$ cat src/rtl/audio_pkg.sv
// Shared constants, framer state type and width helper for the audio codec stream block.
package audio_pkg;
  localparam int FRAME_I2S = 0;
  localparam int FRAME_LJ  = 1;

  typedef enum logic [1:0] {
    WAIT_SYNC = 2'd0,
    LEFT      = 2'd1,
    RIGHT     = 2'd2
  } framer_state_e;

  function automatic int frame_w(input int data_w);
    return 2 * data_w;
  endfunction
endpackage

$ cat src/rtl/audio_sync_fifo.sv
// Show-ahead synchronous FIFO with occupancy count and synchronous flush.
module audio_sync_fifo #(
  parameter int WIDTH = 48,
  parameter int DEPTH = 16,
  localparam int AW   = $clog2(DEPTH)
) (
  input  logic             clk,
  input  logic             reset_n,
  input  logic             flush,
  input  logic             push,
  input  logic [WIDTH-1:0] wdata,
  input  logic             pop,
  output logic [WIDTH-1:0] rdata,
  output logic [AW:0]      count
);
  logic [WIDTH-1:0] mem [DEPTH];
  logic [AW:0]      wptr, rptr;
  logic             empty, full, do_push, do_pop;

  assign empty   = (wptr == rptr);
  assign full    = (wptr[AW] != rptr[AW]) && (wptr[AW-1:0] == rptr[AW-1:0]);
  assign do_pop  = pop & ~empty;
  // a pop in the same cycle frees the slot, so a push at full still lands
  assign do_push = push & (~full | do_pop);
  assign count   = wptr - rptr;
  assign rdata   = mem[rptr[AW-1:0]];

  always_ff @(posedge clk or negedge reset_n) begin
    if (!reset_n) begin
      wptr <= '0;
      rptr <= '0;
    end else if (flush) begin
      wptr <= '0;
      rptr <= '0;
    end else begin
      if (do_push) wptr <= wptr + 1'b1;
      if (do_pop)  rptr <= rptr + 1'b1;
    end
  end

  always_ff @(posedge clk) begin
    if (do_push) mem[wptr[AW-1:0]] <= wdata;
  end
endmodule

$ cat src/rtl/audio_codec_stream.sv
// Stereo serial codec port (codec is bus master) <-> ready/valid {left,right} sample streams.
// Optional macro AUDIO_LOOPBACK_EN adds a loopback port that replays the last captured ADC frame on the DAC.
module audio_codec_stream
  import audio_pkg::*;
#(
  parameter int DATA_W     = 24,
  parameter int FIFO_DEPTH = 16,
  parameter int FRAME_MODE = FRAME_I2S
) (
  input  logic                clk,
  input  logic                reset_n,
  input  logic                enable,
`ifdef AUDIO_LOOPBACK_EN
  input  logic                loopback,
`endif
  input  logic                aud_bclk,
  input  logic                aud_adclrck,
  input  logic                aud_adcdat,
  input  logic                aud_daclrck,
  output logic                aud_dacdat,
  output logic [2*DATA_W-1:0] rx_data,
  output logic                rx_valid,
  input  logic                rx_ready,
  input  logic [2*DATA_W-1:0] tx_data,
  input  logic                tx_valid,
  output logic                tx_ready,
  output logic                rx_overflow,
  output logic                tx_underflow,
  input  logic                clear_flags
);
  localparam int                FW         = frame_w(DATA_W);
  localparam int                AW         = $clog2(FIFO_DEPTH);
  localparam logic [AW:0]       FULL_CNT   = (AW+1)'(FIFO_DEPTH);
  localparam logic              LEFT_LVL   = (FRAME_MODE == FRAME_LJ);
  localparam logic              SKIP_FIRST = (FRAME_MODE == FRAME_I2S);
  localparam logic [DATA_W-1:0] MSB_MASK   = {1'b1, {(DATA_W-1){1'b0}}};

  // ---------------- synchronisers and edge detect ----------------
  logic [3:0] sync1, sync2;
  logic       bclk_d, adclrck_d, daclrck_d;
  logic [2:0] sync_vld;
  logic       armed, bclk_rise, bclk_fall, adc_edge, dac_edge, adc_left, dac_left, adc_dat;

  always_ff @(posedge clk or negedge reset_n) begin
    if (!reset_n) begin
      sync1     <= '0;
      sync2     <= '0;
      bclk_d    <= 1'b0;
      adclrck_d <= 1'b0;
      daclrck_d <= 1'b0;
      sync_vld  <= '0;
    end else begin
      sync1     <= {aud_bclk, aud_adclrck, aud_adcdat, aud_daclrck};
      sync2     <= sync1;
      bclk_d    <= sync2[3];
      adclrck_d <= sync2[2];
      daclrck_d <= sync2[0];
      sync_vld  <= {sync_vld[1:0], 1'b1};
    end
  end

  // edges are ignored until the chain holds real samples, so reset values never fake an LRCK edge
  assign armed     = sync_vld[2];
  assign bclk_rise = armed &  sync2[3] & ~bclk_d;
  assign bclk_fall = armed & ~sync2[3] &  bclk_d;
  assign adc_edge  = armed & (sync2[2] ^ adclrck_d);
  assign dac_edge  = armed & (sync2[0] ^ daclrck_d);
  assign adc_left  = (sync2[2] == LEFT_LVL);
  assign dac_left  = (sync2[0] == LEFT_LVL);
  assign adc_dat   = sync2[1];

  // ---------------- RX framer ----------------
  framer_state_e     rx_st;
  logic              rx_skip, rx_push;
  logic [DATA_W-1:0] rx_mask, rx_sh, rx_left;
  logic [FW-1:0]     rx_frame;

  always_ff @(posedge clk or negedge reset_n) begin
    if (!reset_n) begin
      rx_st    <= WAIT_SYNC;
      rx_skip  <= 1'b0;
      rx_push  <= 1'b0;
      rx_mask  <= '0;
      rx_sh    <= '0;
      rx_left  <= '0;
      rx_frame <= '0;
    end else if (!enable) begin
      rx_st   <= WAIT_SYNC;
      rx_push <= 1'b0;
      rx_mask <= '0;
    end else begin
      rx_push <= 1'b0;
      if (adc_edge) begin
        rx_mask <= MSB_MASK;
        rx_skip <= SKIP_FIRST;
        rx_sh   <= '0;
        if (adc_left) begin
          if (rx_st == RIGHT) begin
            rx_push  <= 1'b1;
            rx_frame <= {rx_left, rx_sh};
          end
          rx_st <= LEFT;
        end else if (rx_st == LEFT) begin
          rx_left <= rx_sh;
          rx_st   <= RIGHT;
        end
      end else if (bclk_rise && rx_st != WAIT_SYNC) begin
        // one-hot mask walks MSB->LSB; once empty, extra bits fall away and missing ones stay 0
        if (rx_skip) rx_skip <= 1'b0;
        else begin
          if (adc_dat) rx_sh <= rx_sh | rx_mask;
          rx_mask <= rx_mask >> 1;
        end
      end
    end
  end

  // ---------------- FIFOs ----------------
  logic [FW-1:0] rx_rdata, tx_rdata;
  logic [AW:0]   rx_count, tx_count;
  logic          rx_pop, rx_fifo_push, tx_push, tx_pop;

  assign rx_valid     = (rx_count != '0);
  assign rx_data      = rx_valid ? rx_rdata : '0;
  assign rx_pop       = rx_valid & rx_ready;
  assign rx_fifo_push = rx_push & enable;
  assign tx_ready     = (tx_count != FULL_CNT) & enable & armed;
  assign tx_push      = tx_valid & tx_ready;

  audio_sync_fifo #(.WIDTH(FW), .DEPTH(FIFO_DEPTH)) u_rx_fifo (
    .clk(clk), .reset_n(reset_n), .flush(~enable),
    .push(rx_fifo_push), .wdata(rx_frame),
    .pop(rx_pop), .rdata(rx_rdata), .count(rx_count)
  );

  audio_sync_fifo #(.WIDTH(FW), .DEPTH(FIFO_DEPTH)) u_tx_fifo (
    .clk(clk), .reset_n(reset_n), .flush(~enable),
    .push(tx_push), .wdata(tx_data),
    .pop(tx_pop), .rdata(tx_rdata), .count(tx_count)
  );

  // ---------------- TX framer ----------------
  framer_state_e     tx_st;
  logic [1:0]        tx_pipe;   // [0] load slot, [1] first-bit slot after an LRCK edge
  logic              tx_skip, tx_load, use_lb, tx_udf_evt;
  logic [DATA_W-1:0] tx_mask, tx_chan;
  logic [FW-1:0]     tx_word;

`ifdef AUDIO_LOOPBACK_EN
  assign use_lb = loopback;
`else
  assign use_lb = 1'b0;
`endif

  assign tx_load    = enable & tx_pipe[0] & (tx_st == LEFT);
  assign tx_pop     = tx_load & ~use_lb & (tx_count != '0);
  assign tx_udf_evt = tx_load & ~use_lb & (tx_count == '0);
  assign tx_chan    = (tx_st == RIGHT) ? tx_word[DATA_W-1:0] : tx_word[FW-1:DATA_W];

  always_ff @(posedge clk or negedge reset_n) begin
    if (!reset_n) begin
      tx_st      <= WAIT_SYNC;
      tx_pipe    <= '0;
      tx_skip    <= 1'b0;
      tx_mask    <= '0;
      tx_word    <= '0;
      aud_dacdat <= 1'b0;
    end else if (!enable) begin
      tx_st      <= WAIT_SYNC;
      tx_pipe    <= '0;
      tx_mask    <= '0;
      aud_dacdat <= 1'b0;
    end else begin
      tx_pipe <= {tx_pipe[0], 1'b0};
      if (dac_edge && (dac_left || tx_st != WAIT_SYNC)) begin
        tx_st      <= dac_left ? LEFT : RIGHT;
        tx_mask    <= MSB_MASK;
        tx_skip    <= SKIP_FIRST;
        tx_pipe[0] <= 1'b1;
      end
      if (tx_load) tx_word <= use_lb ? rx_frame : ((tx_count != '0) ? tx_rdata : '0);
      // the BCLK fall that coincides with the LRCK edge is replayed two cycles later, once the word is loaded
      if (tx_pipe[1] || (bclk_fall && !dac_edge && tx_st != WAIT_SYNC)) begin
        if (tx_skip) begin
          tx_skip    <= 1'b0;
          aud_dacdat <= 1'b0;
        end else begin
          aud_dacdat <= |(tx_chan & tx_mask);
          tx_mask    <= tx_mask >> 1;
        end
      end
    end
  end

  // ---------------- sticky flags ----------------
  logic rx_ovf_evt;
  assign rx_ovf_evt = rx_fifo_push & (rx_count == FULL_CNT) & ~rx_pop;

  always_ff @(posedge clk or negedge reset_n) begin
    if (!reset_n) begin
      rx_overflow  <= 1'b0;
      tx_underflow <= 1'b0;
    end else begin
      rx_overflow  <= rx_ovf_evt | (rx_overflow & ~clear_flags);
      tx_underflow <= tx_udf_evt | (tx_underflow & ~clear_flags);
    end
  end
endmodule

$ cat config.mk
export PLATFORM = asap7
export DESIGN_NAME = audio_codec_stream
export DESIGN_NICKNAME = d
export VERILOG_FILES = /design/src/rtl/audio_pkg.sv /design/src/rtl/audio_sync_fifo.sv /design/src/rtl/audio_codec_stream.sv
export SDC_FILE = /design/constraint.sdc
export NUM_CORES = 2
export LEC_CHECK = 0
export BUFFER_PORTS_ARGS = -buffer_cell BUFx2_ASAP7_75t_R
export CAP_MARGIN = 20
export CORE_ASPECT_RATIO = 0.5
export CORE_MARGIN = 2
export CORE_UTILIZATION = 60
export CORNER = TC
export CTS_CLUSTER_DIAMETER = 20
export CTS_CLUSTER_SIZE = 16
export DETAILED_ROUTE_END_ITERATION = 8
export PLACE_DENSITY = 0.86
export SLEW_MARGIN = 40
export SYNTH_ARGS = -nofsm -noshare
export SYNTH_HDL_FRONTEND = slang
export SYNTH_HIERARCHICAL = 1
export SYNTH_MINIMUM_KEEP_SIZE = 0
export SYNTH_SLANG_ARGS = --single-unit
$ cat constraint.sdc
# times in ps, capacitances in fF
create_clock -name clk -period 1030 [get_ports clk]
set_input_delay 51.5 -clock clk [delete_from_list [all_inputs] [get_ports clk]]
set_output_delay 51.5 -clock clk [all_outputs]
set_load 10 [all_outputs]
$ cat asap7_excerpts/config.mk
# From asap7/config.mk (excerpt)
# The design's config.mk overrides what is set with ?=.
export DONT_USE_CELLS          = *x1p*_ASAP7* *xp*_ASAP7*
export DONT_USE_CELLS          += SDF* ICG*
export IO_PLACER_H             ?= M4
export IO_PLACER_V             ?= M5
export PLACE_DENSITY ?= 0.60
export MIN_ROUTING_LAYER       ?= M2
export MIN_CLK_ROUTING_LAYER   ?= M4
export MAX_ROUTING_LAYER       ?= M7
$ cat asap7_excerpts/tech.lef
# From asap7/lef/asap7_tech_1x_201209.lef (excerpt)
LAYER M1
  TYPE ROUTING ;
  DIRECTION VERTICAL ;
  PITCH 0.036 ;
  WIDTH 0.018 ;
END M1
LAYER M2
  TYPE ROUTING ;
  DIRECTION HORIZONTAL ;
  WIDTH 0.018 ;
  PITCH 0.045 0.036 ;
END M2
LAYER M3
  TYPE ROUTING ;
  DIRECTION VERTICAL ;
  PITCH 0.036 ;
  WIDTH 0.018 ;
END M3
LAYER M4
  TYPE ROUTING ;
  DIRECTION HORIZONTAL ;
  PITCH 0.048 ;
  WIDTH 0.024 ;
END M4
LAYER M5
  TYPE ROUTING ;
  DIRECTION VERTICAL ;
  PITCH 0.048 ;
  WIDTH 0.024 ;
END M5
LAYER M6
  TYPE ROUTING ;
  DIRECTION HORIZONTAL ;
  PITCH 0.064 ;
  WIDTH 0.032 ;
END M6
LAYER M7
  TYPE ROUTING ;
  DIRECTION VERTICAL ;
  PITCH 0.064 ;
  WIDTH 0.032 ;
  TYPE ROUTING ;
  DIRECTION VERTICAL ;
END M7
# From asap7/lef/asap7sc7p5t_28_R_1x_220121a.lef (excerpt)
SITE asap7sc7p5t
  CLASS CORE ;
  SIZE 0.054 BY 0.270 ;
END asap7sc7p5t
$ cat asap7_excerpts/setRC.tcl
# From asap7/setRC.tcl (excerpt)
# Resistance in kohm and capacitance in fF, per um of wire. Final timing uses extracted values instead.
set_layer_rc -layer M2 -resistance 4.62311E-02 -capacitance 1.84542E-01
set_layer_rc -layer M3 -resistance 3.63251E-02 -capacitance 1.53955E-01
set_layer_rc -layer M4 -resistance 2.03083E-02 -capacitance 1.89434E-01
set_layer_rc -layer M5 -resistance 1.93005E-02 -capacitance 1.71593E-01
set_layer_rc -layer M6 -resistance 1.18619E-02 -capacitance 1.76146E-01
set_layer_rc -layer M7 -resistance 1.25311E-02 -capacitance 1.47030E-01
set_wire_rc -signal -resistance 3.23151E-02 -capacitance 1.73323E-01
set_wire_rc -clock -resistance 5.13971E-02 -capacitance 1.44549E-01
$ cat asap7_excerpts/cells.lib
/* Parts of the Liberty data used for synthesis and timing (excerpt, values as in the source).
   Cells: for some kinds of gate, the type with the most total area after synthesis. It also covers
   part of the worst setup path after layout. Delay tables are given for some arcs of that path. All
   files have the units and conditions of the first. Everything else is left out. */
/* asap7/lib/NLDM/asap7sc7p5t_AO_RVT_TT_nldm_211120.lib.gz */
library (asap7sc7p5t_AO_RVT_TT_nldm_211120) {
  delay_model : table_lookup;
  capacitive_load_unit (1,ff);
  leakage_power_unit : "1pW";
  time_unit : "1ps";
  voltage_unit : "1V";
  nom_temperature : 25;
  nom_voltage : 0.7;
  operating_conditions (PVT_0P7V_25C) {
    process : 1;
    temperature : 25;
    voltage : 0.7;
  }
  cell (AO21x1_ASAP7_75t_R) {
    area : 0.08748;
    leakage_power () {
      value : 121.333;
    }
    pin (Y) {
      direction : output;
      function : "(A1 * A2) + (B)";
      max_capacitance : 46.08;
    }
    pin (A1) {
      direction : input;
      capacitance : 0.556025;
      rise_capacitance : 0.556025;
      fall_capacitance : 0.547479;
    }
    pin (A2) {
      direction : input;
      capacitance : 0.57002;
      rise_capacitance : 0.57002;
      fall_capacitance : 0.56961;
    }
    pin (B) {
      direction : input;
      capacitance : 0.570737;
      rise_capacitance : 0.56451;
      fall_capacitance : 0.570737;
    }
  }
}
/* asap7/lib/NLDM/asap7sc7p5t_INVBUF_RVT_TT_nldm_220122.lib.gz */
library (asap7sc7p5t_INVBUF_RVT_TT_nldm_211120) {
  lu_table_template (delay_template_7x7_x1) {
    variable_1 : input_net_transition;
    variable_2 : total_output_net_capacitance;
  }
  cell (BUFx2_ASAP7_75t_R) {
    area : 0.0729;
    leakage_power () {
      value : 136.426;
    }
    pin (Y) {
      direction : output;
      function : "A";
      max_capacitance : 92.16;
    }
    pin (A) {
      direction : input;
      capacitance : 0.534279;
      rise_capacitance : 0.534279;
      fall_capacitance : 0.53423;
    }
  }
  cell (INVx4_ASAP7_75t_R) {
    area : 0.08748;
    pin (Y) {
      direction : output;
      function : "!A";
      max_capacitance : 184.32;
      timing () {
        related_pin : "A";
        timing_sense : negative_unate;
        timing_type : combinational;
        cell_rise (delay_template_7x7_x1) {
          index_1 ("5, 10, 20, 40, 80, 160, 320");
          index_2 ("2.88, 5.76, 11.52, 23.04, 46.08, 92.16, 184.32");
          values ( \
            "6.55403, 9.49216, 15.3197, 26.7619, 49.6712, 95.5237, 187.193", \
            "8.37148, 11.3026, 17.0486, 28.6026, 51.5135, 97.305, 188.964", \
            "11.1416, 14.9496, 20.9625, 32.5006, 55.386, 101.008, 192.745", \
            "14.9641, 20.2065, 28.0286, 40.0879, 62.8896, 108.81, 200.505", \
            "20.1329, 27.3178, 38.2356, 54.0581, 77.8081, 123.72, 214.89", \
            "27.1464, 37.1948, 52.3909, 74.2495, 105.985, 154.366, 245.071", \
            "36.9191, 50.6586, 71.3231, 102.13, 146.419, 210.227, 306.471" \
          );
        }
      }
    }
    pin (A) {
      direction : input;
      capacitance : 2.33645;
      rise_capacitance : 2.3361;
      fall_capacitance : 2.33645;
    }
  }
}
/* asap7/lib/NLDM/asap7sc7p5t_SEQ_RVT_TT_nldm_220123.lib */
library (asap7sc7p5t_SEQ_RVT_TT_nldm_220123) {
  cell (DFFHQNx1_ASAP7_75t_R) {
    area : 0.2916;
    leakage_power () {
      value : 229.737;
    }
    pin (QN) {
      direction : output;
      function : "IQN";
      max_capacitance : 46.08;
    }
    pin (CLK) {
      direction : input;
      capacitance : 0.474736;
      rise_capacitance : 0.474467;
      fall_capacitance : 0.474736;
    }
    pin (D) {
      direction : input;
      capacitance : 0.558822;
      rise_capacitance : 0.558822;
      fall_capacitance : 0.555706;
    }
    ff (IQN,IQNN) {
      clocked_on : "CLK";
      next_state : "!D";
    }
  }
}
/* asap7/lib/NLDM/asap7sc7p5t_SIMPLE_RVT_TT_nldm_211120.lib.gz */
library (asap7sc7p5t_SIMPLE_RVT_TT_nldm_211120) {
  lu_table_template (delay_template_7x7_x1) {
    variable_1 : input_net_transition;
    variable_2 : total_output_net_capacitance;
  }
  cell (AND2x2_ASAP7_75t_R) {
    area : 0.08748;
    pin (Y) {
      direction : output;
      function : "(A * B)";
      max_capacitance : 92.16;
      timing () {
        related_pin : "B";
        timing_sense : positive_unate;
        timing_type : combinational;
        cell_rise (delay_template_7x7_x1) {
          index_1 ("5, 10, 20, 40, 80, 160, 320");
          index_2 ("1.44, 2.88, 5.76, 11.52, 23.04, 46.08, 92.16");
          values ( \
            "19.3874, 22.9997, 29.2926, 41.028, 63.9819, 109.645, 200.823", \
            "21.042, 24.6474, 30.9179, 42.684, 65.5665, 111.298, 202.421", \
            "24.0901, 27.6689, 33.958, 45.7099, 68.6626, 114.338, 205.529", \
            "29.1856, 32.8519, 39.2134, 50.9233, 73.883, 119.549, 210.757", \
            "35.9253, 39.6315, 46.0417, 57.8838, 80.9535, 126.654, 217.862", \
            "44.7857, 48.6958, 55.1477, 66.9493, 90.0904, 136.087, 227.247", \
            "55.5272, 59.9823, 66.7524, 78.5316, 101.355, 147.208, 238.648" \
          );
        }
      }
    }
    pin (A) {
      direction : input;
      capacitance : 0.483326;
      rise_capacitance : 0.483326;
      fall_capacitance : 0.470103;
    }
    pin (B) {
      direction : input;
      capacitance : 0.526322;
      rise_capacitance : 0.526025;
      fall_capacitance : 0.526322;
    }
  }
  cell (NOR2x1_ASAP7_75t_R) {
    area : 0.08748;
    leakage_power () {
      value : 82.0628;
    }
    pin (Y) {
      direction : output;
      function : "(!A * !B)";
      max_capacitance : 46.08;
    }
    pin (A) {
      direction : input;
      capacitance : 1.00136;
      rise_capacitance : 0.963743;
      fall_capacitance : 1.00136;
    }
    pin (B) {
      direction : input;
      capacitance : 1.01718;
      rise_capacitance : 1.01718;
      fall_capacitance : 1.01471;
    }
  }
}
# Use of the excerpt's cells after synthesis

Cells by type:

| cell type                     | count | total area (µm²) |
|---|---|---|
| DFFHQNx1                      | 1536  | 447.898 |
| AO21x1                        | 1994  | 174.435 |
| NOR2x1                        | 708   | 61.936 |
| BUFx2                         | 736   | 53.654 |
| AND2x2                        | 465   | 40.678 |
| types not in the excerpt (38) | 3076  | 393.733 |
| all cells                     | 8515  | 1172.334 |

# Worst setup path after layout, arc by arc

Loads are pin plus wire capacitance. Wire resistance can move a delay away from a plain table lookup.

Path type: reg2reg
Launch clock arrival: 108.6 ps

Arcs:

| cell type   | timing arc | edge in and out | wire delay to the input (ps) | input slew (ps) | fanout | load (fF) | arc delay (ps) | output arrival (ps) |
|---|---|---|---|---|---|---|---|---|
| DFFASRHQNx1 | CLK->QN    | rise->fall      | 0.0                          | 14.6            | 2      | 3.89      | 75.0           | 183.7 |
| INVx4       | A->Y       | fall->rise      | 0.3                          | 46.3            | 61     | 54.92     | 57.0           | 241.0 |
| FAx1        | B->CON     | rise->fall      | 6.1                          | 144.7           | 2      | 2.77      | 63.7           | 310.8 |
| MAJx2       | C->Y       | fall->fall      | 0.2                          | 72.9            | 1      | 1.08      | 42.3           | 353.3 |
| MAJx2       | C->Y       | fall->fall      | 0.1                          | 13.7            | 1      | 1.23      | 29.2           | 382.6 |
| XNOR2x2     | B->Y       | fall->rise      | 0.1                          | 13.2            | 2      | 1.57      | 30.9           | 413.7 |
| OR5x1       | E->Y       | rise->rise      | 0.1                          | 13.0            | 2      | 2.28      | 28.7           | 442.6 |
| AND2x2      | B->Y       | rise->rise      | 0.2                          | 25.5            | 55     | 33.92     | 85.0           | 527.8 |
| OR2x2       | A->Y       | rise->rise      | 12.8                         | 171.1           | 10     | 7.18      | 63.1           | 603.6 |
| OA21x2      | A2->Y      | rise->rise      | 0.5                          | 39.5            | 4      | 2.97      | 34.2           | 638.3 |
| BUFx10      | A->Y       | rise->rise      | 0.3                          | 20.0            | 46     | 65.73     | 45.2           | 683.8 |
| BUFx24      | A->Y       | rise->rise      | 6.2                          | 76.5            | 51     | 68.66     | 45.8           | 735.7 |
| AND2x4      | B->Y       | rise->rise      | 11.4                         | 57.2            | 48     | 48.19     | 66.2           | 813.4 |
| AO21x1      | A2->Y      | rise->rise      | 27.9                         | 148.6           | 1      | 0.60      | 36.4           | 877.8 |

Arrival time: 877.8 ps
Required time: 1117.7 ps
Path slack: 239.9 ps

==> impl_metrics.env <==
export IMPL_run_status="complete, no violations"
export IMPL_multiInputGateArea_um2=552
export IMPL_n_antenna_cell=0
export IMPL_seq_area_frac_synth=0.459
export IMPL_dr_pass1_iters=5
export IMPL_drc_errors=0
export IMPL_cp_required_ps=1118
export IMPL_synthTopCellsByArea="DFFHQNx1 (38%), AO21x1 (15%), DFFASRHQNx1 (7.7%)"
export IMPL_ys_ff_latch=1774
export IMPL_path_max_fanout=61
export IMPL_power_density_nw_per_um2=3420
export IMPL_die_y_um=35.3
export IMPL_drtAntennaViolNets=0
export IMPL_grt_pass1_wl_mm=39.9
export IMPL_grt_pass1_vias=70800
export IMPL_cts_sinks=1774
export IMPL_area_growth_pct=6.18
export IMPL_via_per_inst=8.97
export IMPL_finClkSkew_ps=15.3
export IMPL_syn_inst=8515
export IMPL_rows=115
export IMPL_drv_cap=0
export IMPL_relSlewSlack=0.105
export IMPL_cts_clk_slew_worst_paths_ps=15
export IMPL_path_class="reg2reg"
export IMPL_dieArea_um2=2340
export IMPL_gp_congestion=0.575
export IMPL_coreArea_um2=1940
export IMPL_drive_gt1_frac=0.209
export IMPL_layout_min_cycle_time_ps=790
export IMPL_place_hpwl_mm=15.0
export IMPL_use_m4=0.0280
export IMPL_synth_top_area_frac=0.382
export IMPL_post_cts_setup_buffers=0
export IMPL_syn_area_per_cell_um2=0.138
export IMPL_worst_setup_path_end_kind="flop"
export IMPL_clock_path_buffers=3
export IMPL_ys_types=43
export IMPL_via_count=80000
export IMPL_cts_buffers=120
export IMPL_worstPathArrival_ps=878
export IMPL_min_period_over_period=0.767
export IMPL_die_w_um=66.5
export IMPL_htree_levels=3
export IMPL_final_cell_mix="AO21x1 (1,988), DFFHQNx1 (1,536), NOR2x1 (708)"
export IMPL_initial_core_util=0.605
export IMPL_pin_count=111
export IMPL_cts_hold_buf=199
export IMPL_fillCellCount=8442
export IMPL_power_share_clock=0.460
export IMPL_p_sw_w=0.000891
export IMPL_fin_nets=8586
export IMPL_port_buffer_count=110
export IMPL_m2_usage=0.310
export IMPL_hold_viol_final=0
export IMPL_yosys_warnings=34
export IMPL_drv_slew=0
export IMPL_syn_cell_area_um2=1170
export IMPL_grt_start_max_net_pins=186
export IMPL_combPwrFrac=0.056
export IMPL_gr_usage_m3=0.282
export IMPL_setup_violations=0
export IMPL_grt_usage=0.132
export IMPL_final_setup_tns_ps=0
export IMPL_grt_busiest_layer="M2"
export IMPL_cts_tree="done"
export IMPL_clk_latency_ps=114
export IMPL_root_buffer="BUFx16f"
export IMPL_peakVddDrop_mv=2.68
export IMPL_p_int_w=0.00336
export IMPL_synth_largest_area_cell="DFFHQNx1"
export IMPL_rsz0062_at_grt="false"
export IMPL_clock_fmax_mhz=1270
export IMPL_seqPwrFrac=0.484
export IMPL_final_cells=8916
export IMPL_p_sw_frac=0.210
export IMPL_wl_per_cell_um=3.01
export IMPL_drt_wl_total_mm=26.8
export IMPL_hold_path_class="in2async"
export IMPL_p_leak_nw=1250
export IMPL_dp_cells=8514
export IMPL_drt_iter0_markers=2228
export IMPL_critPathLaunchType="flop"
export IMPL_seq_area_um2=538
export IMPL_worst_pin_slew_ps=286
export IMPL_gr_total_overflow=0
export IMPL_final_common_cell="AO21x1"
[synth_stat cells, drive strengths merged]
cell type,number
OR3,30
INV,332
OA31,2
AND4,14
XNOR2,23
NOR2,716
AOI21,572
OAI22,24
AND3,132
OR2,6
AO22,48
NOR3,2
FA,4
AO21,2052
DFFHQN,1536
DFFASRHQN,238
AOI221,154
NAND2,514
OR4,39
OA211,109
AO221,194
OA21,421
XOR2,9
BUF,843
OR5,12
AND2,471
AND5,7
OAI21,4
MAJ,4
TIEHI,3
[final timing paths]
kind / slack [ps] / to / start / cells after the start
min in group clk: 15 / tx_underflow / clear_flags / 5
max in group asynchronous: 880 / rx_mask[10] / reset_n / 7
hold / removal: 10 / rx_frame[7] / reset_n / 5
setup reg to reg: 240 / u_tx_fifo/mem[5][47] / u_tx_fifo/rptr[1] / 13
setup / recovery: 240 / u_tx_fifo/mem[5][47] / u_tx_fifo/rptr[1] / 13
hold reg to reg: 46 / sync2[3] / sync1[3] / 1
[final cells by class]
type | count | share of cell area
Clock inverter | 3 | 0.000351
Tap cell | 347 | 0.00813
Inverter | 332 | 0.0119
Tie cell | 239 | 0.00840
Multi-Input combinational cell | 5563 | 0.444
Sequential cell | 1774 | 0.432
Timing Repair Buffer | 494 | 0.0496
Clock buffer | 164 | 0.0456
[sequential cells by signal, summed over array words and instances (netlist names), 24 cells and up]
| signal | cells |
|---|---|
| tx_mask | 24 |
| tx_word | 48 |
| rx_sh | 24 |
| rx_frame | 48 |
| rx_left | 24 |
| rx_mask | 24 |
| u_tx_fifo/mem | 768 |
| u_rx_fifo/mem | 768 |
[power by group through the flow]
stage	sequential, W	clock (W)	combinational [W]
final	0.00206	0.00196	0.000238
after global routing	0.00206	0.00201	0.000247
after CTS	0.00206	0.00194	0.000233
after detailed placement	0.00211	0	0.000218
after global placement	0.00211	0	0.000213
after floorplan	0.00211	0	0.000184
[kinds of logic after synthesis]
group	synth area share
other	0.000112
adders and majority gates	0.00114
DFF	0.459
xor gates and xnor gates	0.00442
AOI/OAI and AO/OA	0.318
and+or+nand+nor	0.147
buffers and inverters	0.0698
[metrics by stage]
| step | power (W) | worst slack [ps] | cell area, um^2 | utilization | hold WS [ps] |
|---|---|---|---|---|---|
| 5_1_grt | 0.00431 | 229 | 1240 | 0.642 | 2.72 |
| 3_5_place_dp | 0.00233 | 256 | 1160 | 0.599 | 46.9 |
| 4_1_cts | 0.00424 | 256 | 1230 | 0.636 | 0.267 |
| 2_1_floorplan | 0.00229 | 360 | 1180 | - | 30.3 |
| 3_3_place_gp | 0.00232 | 243 | 1140 | 0.590 | 46.8 |
| 6_report | 0.00425 | 240 | 1240 | 0.642 | 10.2 |
[critical path: stages, from the launching register on]
cell	delay, ps
DFFASRHQNx1	75
INVx4	57
FAx1	64
MAJx2	42
MAJx2	29
XNOR2x2	31
OR5x1	29
AND2x2	85
OR2x2	63
OA21x2	34
BUFx10	45
BUFx24	46
AND2x4	66
AO21x1	36
[layer usage]
layer | part of all wire | routed length [um] | vias to the layer above
M1 | - | - | 29000
M2 | 0.33 | 8750 | 43500
M3 | 0.50 | 13400 | 6871
M4 | 0.15 | 4120 | 606
M5 | 0.022 | 586 | 6
M6 | 0.000075 | 2 | 2
M7 | 0.00011 | 3 | -
No activity file was read; power rests on OpenSTA's default activity.
